===== src/rtl/mux_select_arbiter.sv =====
// Round-robin arbiter driving the one-hot select of the shared priority Mux.
// Grants are registered. There is always one idle cycle between owners.
// An optional per-grant transfer limit forces re-arbitration when others wait.
module mux_select_arbiter #(
    parameter int INPUTS     = 4,
    parameter int MAX_HOLD   = 0,
    parameter int HOLD_WIDTH = 8
) (
    input  logic              clk,
    input  logic              rst,
    input  logic [INPUTS-1:0] request,
    input  logic              transferDone,
    output logic [INPUTS-1:0] select,
    output logic              busy,
    output logic [2:0]        grantIndex
);

    typedef enum logic {
        IDLE,
        GRANT
    } stateT;

    localparam logic [2:0]            LAST_INDEX = 3'(INPUTS - 1);
    localparam logic [HOLD_WIDTH-1:0] HOLD_LIMIT = HOLD_WIDTH'(MAX_HOLD);
    localparam logic [HOLD_WIDTH-1:0] HOLD_MAX   = '1;

    stateT                 state;
    stateT                 stateNext;
    logic [INPUTS-1:0]     selectNext;
    logic [2:0]            grantIndexNext;
    logic [2:0]            pointer;
    logic [2:0]            pointerNext;
    logic [HOLD_WIDTH-1:0] holdCount;
    logic [HOLD_WIDTH-1:0] holdCountNext;
    logic [HOLD_WIDTH-1:0] countBumped;
    logic [2:0]            pick;
    logic                  found;
    logic                  ownerRequest;
    logic                  othersRequest;
    logic                  limitHit;

    // The select register is one-hot or zero, so busy is just its OR.
    assign busy = |select;

    // The owner's request bit and the requests from everyone else are taken from the current one-hot select.
    assign ownerRequest  = |(request & select);
    assign othersRequest = |(request & ~select);

    // The transfer counter saturates. The limit only applies when a nonzero MAX_HOLD is configured.
    assign countBumped = (transferDone && (holdCount != HOLD_MAX)) ? holdCount + 1'b1 : holdCount;
    assign limitHit    = (MAX_HOLD != 0) && transferDone && (countBumped == HOLD_LIMIT);

    // Find the first requester at or above the pointer, wrapping around to the lowest index below the pointer.
    always_comb begin
        pick  = '0;
        found = 1'b0;
        for (int i = INPUTS - 1; i >= 0; i--) begin
            if (request[i] && (i < int'(pointer))) begin
                pick  = 3'(i);
                found = 1'b1;
            end
        end
        for (int i = INPUTS - 1; i >= 0; i--) begin
            if (request[i] && (i >= int'(pointer))) begin
                pick  = 3'(i);
                found = 1'b1;
            end
        end
    end

    // Next-state logic: grant from IDLE, release or hold in GRANT.
    always_comb begin
        stateNext      = state;
        selectNext     = select;
        grantIndexNext = grantIndex;
        pointerNext    = pointer;
        holdCountNext  = holdCount;
        case (state)
            IDLE: begin
                selectNext = '0;
                if (found) begin
                    selectNext     = INPUTS'(1) << pick;
                    grantIndexNext = pick;
                    holdCountNext  = '0;
                    stateNext      = GRANT;
                end
            end
            GRANT: begin
                if (!ownerRequest || (limitHit && othersRequest)) begin
                    selectNext     = '0;
                    grantIndexNext = '0;
                    pointerNext    = (grantIndex == LAST_INDEX) ? 3'd0 : grantIndex + 3'd1;
                    holdCountNext  = '0;
                    stateNext      = IDLE;
                end else if (limitHit) begin
                    holdCountNext = '0;
                end else begin
                    holdCountNext = countBumped;
                end
            end
            default: begin
                selectNext     = '0;
                grantIndexNext = '0;
                stateNext      = IDLE;
            end
        endcase
    end

    // State, grant and pointer registers with synchronous reset.
    always_ff @(posedge clk) begin
        if (rst) begin
            state      <= IDLE;
            select     <= '0;
            grantIndex <= '0;
            pointer    <= '0;
            holdCount  <= '0;
        end else begin
            state      <= stateNext;
            select     <= selectNext;
            grantIndex <= grantIndexNext;
            pointer    <= pointerNext;
            holdCount  <= holdCountNext;
        end
    end

endmodule

===== config.mk =====
export PLATFORM = asap7
export DESIGN_NAME = mux_select_arbiter
export DESIGN_NICKNAME = d
export VERILOG_FILES = /design/src/rtl/mux_select_arbiter.sv
export SDC_FILE = /design/constraint.sdc
export NUM_CORES = 1
export LEC_CHECK = 0
export BUFFER_PORTS_ARGS = -buffer_cell BUFx2_ASAP7_75t_R
export CORE_UTILIZATION = 50
export CORNER = BC
export CTS_BUF_LIST = BUFx8_ASAP7_75t_R
export DETAILED_ROUTE_END_ITERATION = 10
export HOLD_SLACK_MARGIN = 12.0
export PLACE_DENSITY = 0.75
export RECOVER_POWER = 100
export SETUP_SLACK_MARGIN = 5.0
export SLEW_MARGIN = 10
export SYNTH_ARGS = -nofsm -noshare
export SYNTH_HDL_FRONTEND = slang
export SYNTH_SLANG_ARGS = --single-unit

===== constraint.sdc =====
# times in ps, capacitances in fF
create_clock -name clk -period 210 [get_ports clk]
set_input_delay 42 -clock clk [delete_from_list [all_inputs] [get_ports clk]]
set_output_delay 42 -clock clk [all_outputs]
set_load 5 [all_outputs]

==> impl_metrics.env, run 1 <==
export IMPL_outcome="completed"
export IMPL_drcViolationCount=0
export IMPL_max_cap_viol_count=0
export IMPL_tritoncts="built"
export IMPL_die_area_um2=38.4
export IMPL_worst_pin_slew_ps=65.9
export IMPL_grt_max_degree=11
export IMPL_ys_flop_type="DFFHQNx1"
export IMPL_ff2ff_setup_slack_ps=62
export IMPL_drtIter0Drc=33
export IMPL_final_nets=90
export IMPL_worstPathArrival_ps=124
export IMPL_gr_total_overflow=0
export IMPL_r2r_start="pointer[1]$_SDFFE_PP0P_"
export IMPL_async_reset_ff_share_pct=0
export IMPL_min_to="state$_SDFF_PP0_"
export IMPL_fp_dieW_um=6.19
export IMPL_slowest_delay_ps=43
export IMPL_firstDrtPassIters=2
export IMPL_min_path_type="in2reg"
export IMPL_yosysSeqAreaShare_pct=29.9
export IMPL_period_share_pct=78.9
export IMPL_core_um2=16.8
export IMPL_top_level_ports=15
export IMPL_power_density_nw_per_um2=23000
export IMPL_yosys_warnings=1
export IMPL_r2r_end="grantIndex[0]$_SDFFE_PP0P_"
export IMPL_via_count=693
export IMPL_syn_area_um2=8.79
export IMPL_synthCells=72
export IMPL_start_util_pct=52.2
export IMPL_detail_route_antenna_nets=0
export IMPL_cts_buffers_inserted=3
export IMPL_cp_max_fo=2
export IMPL_reg2regPathDepth=4
export IMPL_synth_distinct_cells=28
export IMPL_power_uw=240
export IMPL_cts_setup_buffers=0
export IMPL_crit_required_ps=168
export IMPL_holdCritStartpoint="rst"
export IMPL_timing_final_setup_violations=0
export IMPL_startpoint_type="flop"
export IMPL_synth_seq_cells=9
export IMPL_rsz0062_at_grt="no"
export IMPL_grt_usage_pct=5.64
export IMPL_grt_pass1_vias=611
export IMPL_synthTopCellsByArea="DFFHQNx1, OA211x2, AO32x1, INVx1, BUFx6f"
export IMPL_path_cells="AND4x1, INVx1, BUFx2"
export IMPL_htreeDepth=1
export IMPL_fmax_ghz=6.04
export IMPL_fin_setup_tns_ps=0
export IMPL_viasPerCell=6.19
export IMPL_cp_end_kind="output pin"
export IMPL_synth_nets=79
export IMPL_min_period_ps=166
export IMPL_dp_hpwl_um=119
export IMPL_portBuffers=12
export IMPL_cts_resized_gates=0
export IMPL_clock_sinks=9
export IMPL_syn_to_final_growth_pct=18.6
export IMPL_crit_type="reg2out"
export IMPL_syn_area_per_cell_um2=0.122
export IMPL_gp_congestion=0.473
export IMPL_die_y_um=6.19
export IMPL_wl_m3_um=67
export IMPL_hold_viol=0
export IMPL_cellLeakagePower_nw=5.76
export IMPL_m4WireLength_um=15
export IMPL_synth_top_cell_area_share_pct=29.9
export IMPL_cts_hold_buf=0
export IMPL_wl_um=153
export IMPL_n_antenna_cell=0
export IMPL_vdd_ir_drop_max_v=0.00481
export IMPL_path_clk_slew_ps=8
export IMPL_drive_gt1_share_pct=37.8
export IMPL_rows=15
export IMPL_grt_pass1_wl_um=261
export IMPL_skew_ps=0.738
export IMPL_clock_path_buffers=2
export IMPL_wl_m2_um=60
export IMPL_drv_slew=0
export IMPL_slew_headroom_pct=79.4
export IMPL_critPathSlowestCell="DFFHQNx1"
export IMPL_clockRootBuffer="BUFx8"
export IMPL_hold_depth=2
export IMPL_clkLatencyLatePin_ps=32
export IMPL_post_synth_top_area_cell="DFFHQNx1"
export IMPL_avgRoutedWirePerCell_um=1.37
## registers in the layout, indices dropped and copies added, names as in the netlist
name        flops
state           1
grantIndex      2
select          4
pointer         2
## cell usage in the layout, fill, tap and decap left out, drive strengths merged
master | Yosys | final
AND3 | 2 | 2
AND4 | 1 | 1
AO21 | 4 | 4
AO22 | 3 | 3
AO221 | 1 | 1
AO32 | 5 | 5
AOI21 | 2 | 2
AOI22 | 1 | 1
BUF | 6 | 15
DFFHQN | 9 | 9
INV | 15 | 16
NAND2 | 3 | 3
NOR2 | 1 | 1
NOR3 | 1 | 1
OA21 | 2 | 2
OA211 | 6 | 6
OA31 | 1 | 1
OAI21 | 3 | 3
OR3 | 1 | 1
OR4 | 3 | 3
TIELO | 1 | 1
XOR2 | 1 | 1
## power breakdown
group	internal, mW	switching [mW]
sequential	0.0747	0.0105
combinational	0.0293	0.0344
clock	0.0655	0.0255
total	0.169	0.0704
## metrics by stage
step	util, %	instances	worst slack [ps]	hold WS, ps	area, um^2
floorplan	-	72	59.8	36.7	8.79
global placement	58.5	108	48.3	48.1	9.86
detailed placement	58.5	108	46.2	48.1	9.86
CTS	61.9	112	43.9	17.8	10.4
global route	61.9	112	41.5	18.5	10.4
finish	61.9	112	44.4	18.0	10.4
## cell type report
class	count	area, um^2
Fill cell	105	6.42
Multi-Input combinational cell	41	4.69
Sequential cell	9	2.62
Timing Repair Buffer	12	0.875
Tap cell	30	0.875
Inverter	15	0.744
Clock buffer	3	0.525
Clock inverter	1	0.0437
Tie cell	1	0.0437
## worst max path at each step
stage	slack, ps	from	to
global route	41	select[3]$_SDFFE_PP0P_	busy
global placement	48	request[0]	pointer[0]$_SDFFE_PP0P_
CTS	44	select[3]$_SDFFE_PP0P_	busy
floorplan	60	select[1]$_SDFFE_PP0P_	pointer[0]$_SDFFE_PP0P_
finish	44	select[3]$_SDFFE_PP0P_	busy
detailed placement	46	request[0]	pointer[1]$_SDFFE_PP0P_
## worst max-delay path: cells and delay by family (launching register included)
kind / cells / cell delay [ps]
flip-flops: 1 / 43
buffers and inverters: 2 / 24
AND/OR/NAND/NOR: 1 / 24
## cells by family (layout without fill, tap and decap cells)
kind of cell,count (synthesis),count (layout),share of synthesized area [%]
buffers and inverters,21,31,16.3
AOI/OAI and AO/OA,28,28,38.0
and+or+nand+nor,12,12,13.6
xor gates and xnor gates,1,1,1.82
DFF,9,9,29.9
other,1,1,0.498
## synthesized netlist by cell type (2+ instances only)
master / number
BUFx3: 2
OR4x1: 2
INVx1: 11
OA21x2: 2
AND3x1: 2
INVx3: 2
OAI21x1: 3
NAND2x1: 3
AOI21x1: 2
BUFx6f: 3
AO21x1: 4
OA211x2: 6
AO22x1: 2
AO32x1: 5
DFFHQNx1: 9
INVx2: 2
## layer usage
metal / track usage (%) / part of all wire, %
M3: 9.55 / 44
M2: 12.4 / 39
M4: 1.87 / 9.8
M5: 4.20 / 5.9
M6: 0 / 0
M7: 0 / 0
Note: power is estimated with default switching activity, not from simulation.
==> run 2, diff against run 1 <==
- ABC_AREA: not set -> 1
- PLACE_DENSITY: 0.75 -> 0.74
- clock period: 210 -> 155 ps (I/O delays scaled with it)
==> run 2 against run 1 <==
Against the previous run:
- the run now ends with setup timing unresolved
- combinational power up 100%
- synthesized cell count up 25%
- die area up 12%
- sequential share of layout area down 6.0 points
- critical path depth unchanged
- cell count up 32%
- clock power up 36%
- total power up 51%
- area after synthesis up 18%
- count of clock-buffer cells in the layout unchanged
- sequential cell count unchanged
- utilization up 8.0 points
==> impl_metrics.env, run 2 <==
export IMPL_utilization_pct=69.9
export IMPL_rsz0062_at_grt="yes"
export IMPL_firstDrtPassIters=2
export IMPL_fp_dieW_um=6.56
export IMPL_outcome="complete, but fails checks"
export IMPL_regMostFlops="select"
export IMPL_clkLatencyLatePin_ps=32
export IMPL_dp_hpwl_um=143
export IMPL_multi_input_area_um2=6.30
export IMPL_n_antenna_cell=0
export IMPL_grt_pass1_wl_um=309
export IMPL_rows=16
export IMPL_ys_flop_type="DFFHQNx1"
export IMPL_setup_slack_ps=-1.19
export IMPL_core_um2=19.6
export IMPL_synth_distinct_cells=22
export IMPL_synth_comb_area_leader="compound AO/OA/AOI/OAI gates"
export IMPL_detail_route_antenna_nets=0
export IMPL_drtIter0Drc=6
export IMPL_syn_area_per_cell_um2=0.116
export IMPL_final_nets=124
export IMPL_synth_xor_area_share_pct=1.54
export IMPL_worstPathArrival_ps=125
export IMPL_cp_max_fo=2
export IMPL_violations="setup timing"
export IMPL_r2r_end="state$_SDFF_PP0_"
export IMPL_m4WireLength_um=13
export IMPL_grt_usage_pct=5.73
export IMPL_hold_viol=0
export IMPL_wl_m2_um=74
export IMPL_synth_nets=97
export IMPL_tritoncts="built"
export IMPL_htreeDepth=1
export IMPL_min_to="select[3]$_SDFFE_PP0P_"
export IMPL_grt_max_degree=8
export IMPL_crit_required_ps=124
export IMPL_async_reset_ff_share_pct=0
export IMPL_wl_m3_um=91
export IMPL_slowest_delay_ps=41
export IMPL_hold_ws_ps=14.1
export IMPL_synthTopCellsByArea="DFFHQNx1, AOI21x1, NAND2x1, OAI21x1, INVx1"
export IMPL_min_path_type="in2reg"
export IMPL_gp_congestion=0.511
export IMPL_post_synth_top_area_cell="DFFHQNx1"
export IMPL_synth_top_cells_by_count="INVx1, AOI21x1, NAND2x1, DFFHQNx1, OAI21x1"
export IMPL_syn_area_um2=10.4
export IMPL_die_y_um=6.56
export IMPL_drv_slew=0
export IMPL_vdd_ir_drop_max_v=0.00703
export IMPL_fillers=99
export IMPL_start_util_pct=53.1
export IMPL_yosys_warnings=1
export IMPL_ff_latch_area_um2=2.62
export IMPL_cellLeakagePower_nw=8.28
export IMPL_cts_buffers_inserted=3
export IMPL_hold_depth=2
export IMPL_startpoint_type="flop"
export IMPL_gr_total_overflow=0
export IMPL_synth_seq_cells=9
export IMPL_synth_fa_ha_area_share_pct=0
export IMPL_largestRegisters="select: 4 flops, grantIndex: 2 flops, pointer: 2 flops"
export IMPL_ff2ff_setup_slack_ps=6
export IMPL_placed_cell_area_um2=12.3
export IMPL_slew_headroom_pct=86.8
export IMPL_path_clk_slew_ps=8
export IMPL_yosysMostFrequentCell="INVx1"
export IMPL_reg2regPathDepth=6
export IMPL_largest_register_ffs=4
export IMPL_fmax_ghz=6.40
export IMPL_synth_compound_area_share_pct=30.7
export IMPL_synth_top_cell_area_share_pct=25.2
export IMPL_critPathSlowestCell="DFFHQNx1"
export IMPL_synthCells=90
export IMPL_skew_ps=0.900
export IMPL_cp_end_kind="output pin"
export IMPL_die_area_um2=43.1
export IMPL_period_share_pct=101
export IMPL_clockRootBuffer="BUFx8"
export IMPL_clock_sinks=9
export IMPL_wl_um=186
export IMPL_grt_pass1_vias=765
export IMPL_portBuffers=12
export IMPL_max_cap_viol_count=0
export IMPL_viasPerCell=5.31
export IMPL_yosysSeqAreaShare_pct=25.2
export IMPL_top_level_ports=15
export IMPL_avgRoutedWirePerCell_um=1.26
export IMPL_fin_area_um2=13.7
export IMPL_fin_setup_tns_ps=-1.19
export IMPL_final_cell_mix="NAND2x1, AOI21x1, BUFx3, INVx1, BUFx2"
export IMPL_min_period_ps=156
export IMPL_yosys_area_share_simple_pct=28.3
export IMPL_drive_gt1_share_pct=36.2
export IMPL_cts_hold_buf=0
export IMPL_worst_pin_slew_ps=42.1
export IMPL_power_density_nw_per_um2=26400
export IMPL_holdCritStartpoint="rst"
export IMPL_clock_path_buffers=2
export IMPL_timing_final_setup_violations=1
export IMPL_path_cells="INVx2, OR4x1, BUFx3"
export IMPL_r2r_start="select[3]$_SDFFE_PP0P_"
export IMPL_crit_type="reg2out"
export IMPL_power_uw=361
export IMPL_via_count=786
export IMPL_syn_to_final_growth_pct=31.7
export IMPL_drcViolationCount=0
[run 2: worst max-delay path, delay by kind of cell, from the launching register on]
kind,cells,cell delay (ps)
buffers and inverters,2,25
DFF,1,41
and+or+nand+nor,1,26
[run 2: final cells by class]
| type | instances | share of cell area (%) |
|---|---|---|
| inverter | 19 | 7.13 |
| clock inverter | 1 | 0.319 |
| clock buffer | 3 | 3.83 |
| tie | 1 | 0.319 |
| tap | 32 | 6.81 |
| multi-input combinational | 56 | 46.0 |
| sequential | 9 | 19.1 |
| timing repair buffer | 27 | 16.5 |
[run 2: power breakdown]
| part | switching [mW] | internal [mW] | total (mW) |
|---|---|---|---|
| registers | 0.00825 | 0.100 | 0.109 |
| clock network | 0.0353 | 0.0887 | 0.124 |
| logic | 0.0790 | 0.0498 | 0.129 |
[run 2: kinds of logic (layout without fill, tap and decap cells)]
| logic type | count (synthesis) | in the layout |
|---|---|---|
| compound gates | 27 | 27 |
| xor+xnor | 1 | 1 |
| flops | 9 | 9 |
| other cells | 1 | 1 |
| simple gates | 28 | 28 |
| buf+inv | 24 | 50 |
[run 2: worst max-delay path by stage]
stage               slack, ps                endpoint               startpoint
floorplan                  15  select[2]$_SDFFE_PP0P_  pointer[1]$_SDFFE_PP0P_
finish                     -1                    busy   select[3]$_SDFFE_PP0P_
CTS                     -0.01                    busy   select[0]$_SDFFE_PP0P_
global placement            7        state$_SDFF_PP0_               request[1]
detailed placement          6        state$_SDFF_PP0_               request[1]
global route               -4                    busy   select[3]$_SDFFE_PP0P_
[run 2: per-layer routing]
layer  vias to the layer above  GRT usage [%]  part of all wire, %
M7                           -              0                    0
M6                           0              0                    0
M5                           0           2.43                  3.2
M4                          10           2.08                  7.0
M3                          43           11.8                   49
M2                         402           11.6                   40
M1                         331              -                    -
[run 2: repair_timing]
action / in CTS / in global routing
setup buffers: 7 / 2
resized for setup: 5 / 1
endpoints found under the setup margin: 1 / 1
pin swaps: 1 / 0
[run 2: stage by stage]
stage	instances	worst slack, ps
floorplan	90	14.7
CTS	146	-0.0136
finish	148	-1.19
detailed placement	135	5.98
global route	148	-3.59
global placement	135	7.33
==> run 3, diff against run 2 <==
- ABC_AREA: 1 -> not set
- BUFFER_PORTS_ARGS: -buffer_cell BUFx2_ASAP7_75t_R -> not set
- DONT_BUFFER_PORTS: not set -> 1
- PLACE_DENSITY: 0.74 -> not set
- PLACE_DENSITY_LB_ADDON: not set -> 0.08
==> run 3 against run 2 <==
Against the previous run:
- critical endpoint is now pointer[1]$_SDFFE_PP0P_
- hold slack better by 2.0 ps
- the run now ends clean
- cell count fell by 26%
- final area shrank 25%
- critical path depth up 2
- utilization shrank 8.9 points
- largest cell class unchanged
- critical path type is now reg2reg
==> impl_metrics.env, run 3 (synthesis results as in run 1) <==
export IMPL_core_um2=16.8
export IMPL_top_level_ports=15
export IMPL_vdd_ir_drop_max_v=0.00813
export IMPL_path_clk_slew_ps=8
export IMPL_path_cells="BUFx2, INVx3, AO22x2, OR4x1, OA211x2"
export IMPL_final_cell_mix="INVx1, DFFHQNx1, OA211x2, BUFx2, AO32x1"
export IMPL_clock_path_buffers=2
export IMPL_drtIter0Drc=6
export IMPL_portBuffers=0
export IMPL_clock_sinks=9
export IMPL_rsz0062_at_grt="no"
export IMPL_layout_commonest_cell="INVx1"
export IMPL_htreeDepth=1
export IMPL_drv_slew=0
export IMPL_largestRegisters="select: 4 flops, grantIndex: 2 flops, pointer: 2 flops"
export IMPL_final_nets=87
export IMPL_clockRootBuffer="BUFx8"
export IMPL_critPathBufInv=2
export IMPL_slew_headroom_pct=87.0
export IMPL_worst_pin_slew_ps=41.4
export IMPL_cp_max_fo=7
export IMPL_slowest_delay_ps=39
export IMPL_rows=15
export IMPL_regMostFlops="select"
export IMPL_grt_pass1_wl_um=280
export IMPL_min_path_type="in2reg"
export IMPL_avgRoutedWirePerCell_um=1.50
export IMPL_start_util_pct=52.2
export IMPL_via_count=669
export IMPL_cellLeakagePower_nw=5.85
export IMPL_cp_top_family="compound AO/OA/AOI/OAI gates"
export IMPL_fp_dieW_um=6.19
export IMPL_clkLatencyLatePin_ps=32
export IMPL_largest_register_ffs=4
export IMPL_grt_usage_pct=6.15
export IMPL_cts_buffers_inserted=3
export IMPL_critPathSlowestCell="DFFHQNx1"
export IMPL_viasPerCell=6.14
export IMPL_drcViolationCount=0
export IMPL_power_density_nw_per_um2=31300
export IMPL_crit_required_ps=184
export IMPL_cp_end_kind="flop"
export IMPL_drive_gt1_share_pct=38.0
export IMPL_max_cap_viol_count=0
export IMPL_grt_max_degree=9
export IMPL_crit_type="reg2reg"
export IMPL_timing_final_setup_violations=0
export IMPL_fmax_ghz=6.81
export IMPL_detail_route_antenna_nets=0
export IMPL_grt_pass1_vias=683
export IMPL_wl_um=163
export IMPL_skew_ps=0.766
export IMPL_die_area_um2=38.4
export IMPL_n_antenna_cell=0
export IMPL_period_share_pct=94.7
export IMPL_outcome="completed"
export IMPL_dp_hpwl_um=129
export IMPL_fin_setup_tns_ps=0
export IMPL_die_y_um=6.19
export IMPL_worstPathArrival_ps=175
export IMPL_utilization_pct=61.0
export IMPL_gp_congestion=0.480
export IMPL_firstDrtPassIters=3
export IMPL_gr_total_overflow=0
export IMPL_startpoint_type="flop"
export IMPL_hold_viol=0
export IMPL_min_period_ps=147
export IMPL_syn_to_final_growth_pct=16.9
export IMPL_tritoncts="built"
==> run 3: cell types whose count changed in the layout (fill, tap and decap cells not counted), sizes merged, moves of 5 or more <==
cell / before / now
OA211: 0 / 6
NAND2: 16 / 3
AO32: 0 / 5
AOI21: 15 / 2
BUF: 30 / 12
OAI21: 9 / 3
==> run 3: what timing repair did <==
item | CTS | global route
resized for setup | 0 | 1
setup buffers | 0 | 1
endpoints found under the setup margin | 0 | 1
endpoints found under the hold margin | 2 | 0
hold buffers | 2 | 0
==> run 3: report_power, final <==
| part | total (mW) | switching (mW) | leakage (nW) | internal, mW |
|---|---|---|---|---|
| clock | 0.124 | 0.0356 | 0.473 | 0.0887 |
| sequential | 0.112 | 0.0107 | 1.46 | 0.101 |
| combinational | 0.0859 | 0.0470 | 3.92 | 0.0389 |
| total | 0.322 | 0.0933 | 5.85 | 0.229 |
==> run 3: path summary, 6_finish.rpt <==
check	cells after the start	slack (ps)	startpoint	endpoint
setup / recovery	5	8	select[3]$_SDFFE_PP0P_	pointer[1]$_SDFFE_PP0P_
hold reg to reg	2	62	grantIndex[0]$_SDFFE_PP0P_	grantIndex[0]$_SDFFE_PP0P_
hold / removal	2	16	rst	grantIndex[1]$_SDFFE_PP0P_
setup reg to reg	5	8	select[3]$_SDFFE_PP0P_	pointer[1]$_SDFFE_PP0P_
==> run 3: layout make-up <==
cell class | instances | area (um^2)
Tie cell | 1 | 0.0437
Sequential cell | 9 | 2.62
Tap cell | 30 | 0.875
Clock inverter | 1 | 0.0437
Timing Repair Buffer | 9 | 0.700
Multi-Input combinational cell | 41 | 4.71
Clock buffer | 3 | 0.525
Fill cell | 105 | 6.56
Inverter | 15 | 0.758
==> run 3: per-stage QoR <==
stage	instances	hold slack [ps]	instance area [um^2]	setup slack, ps	power, mW
6_report	109	16.1	10.3	8.17	0.322
5_1_grt	109	17.6	10.3	6.37	0.330
4_1_cts	108	16.8	10.2	6.68	0.322
3_5_place_dp	102	26.1	9.52	14.1	0.198
3_3_place_gp	102	26.0	9.52	14.0	0.197
2_1_floorplan	72	25.7	8.81	6.27	0.194
==> run 3: routing by layer <==
metal	up-vias	share of wire (%)	track usage [%]	routed length [um]
M6	0	0	0	0
M4	11	7.4	2.81	12
M5	0	6.1	3.84	10
M3	24	48	12.5	78
M1	269	-	-	-
M2	365	37	11.1	61
M7	-	0	0	0
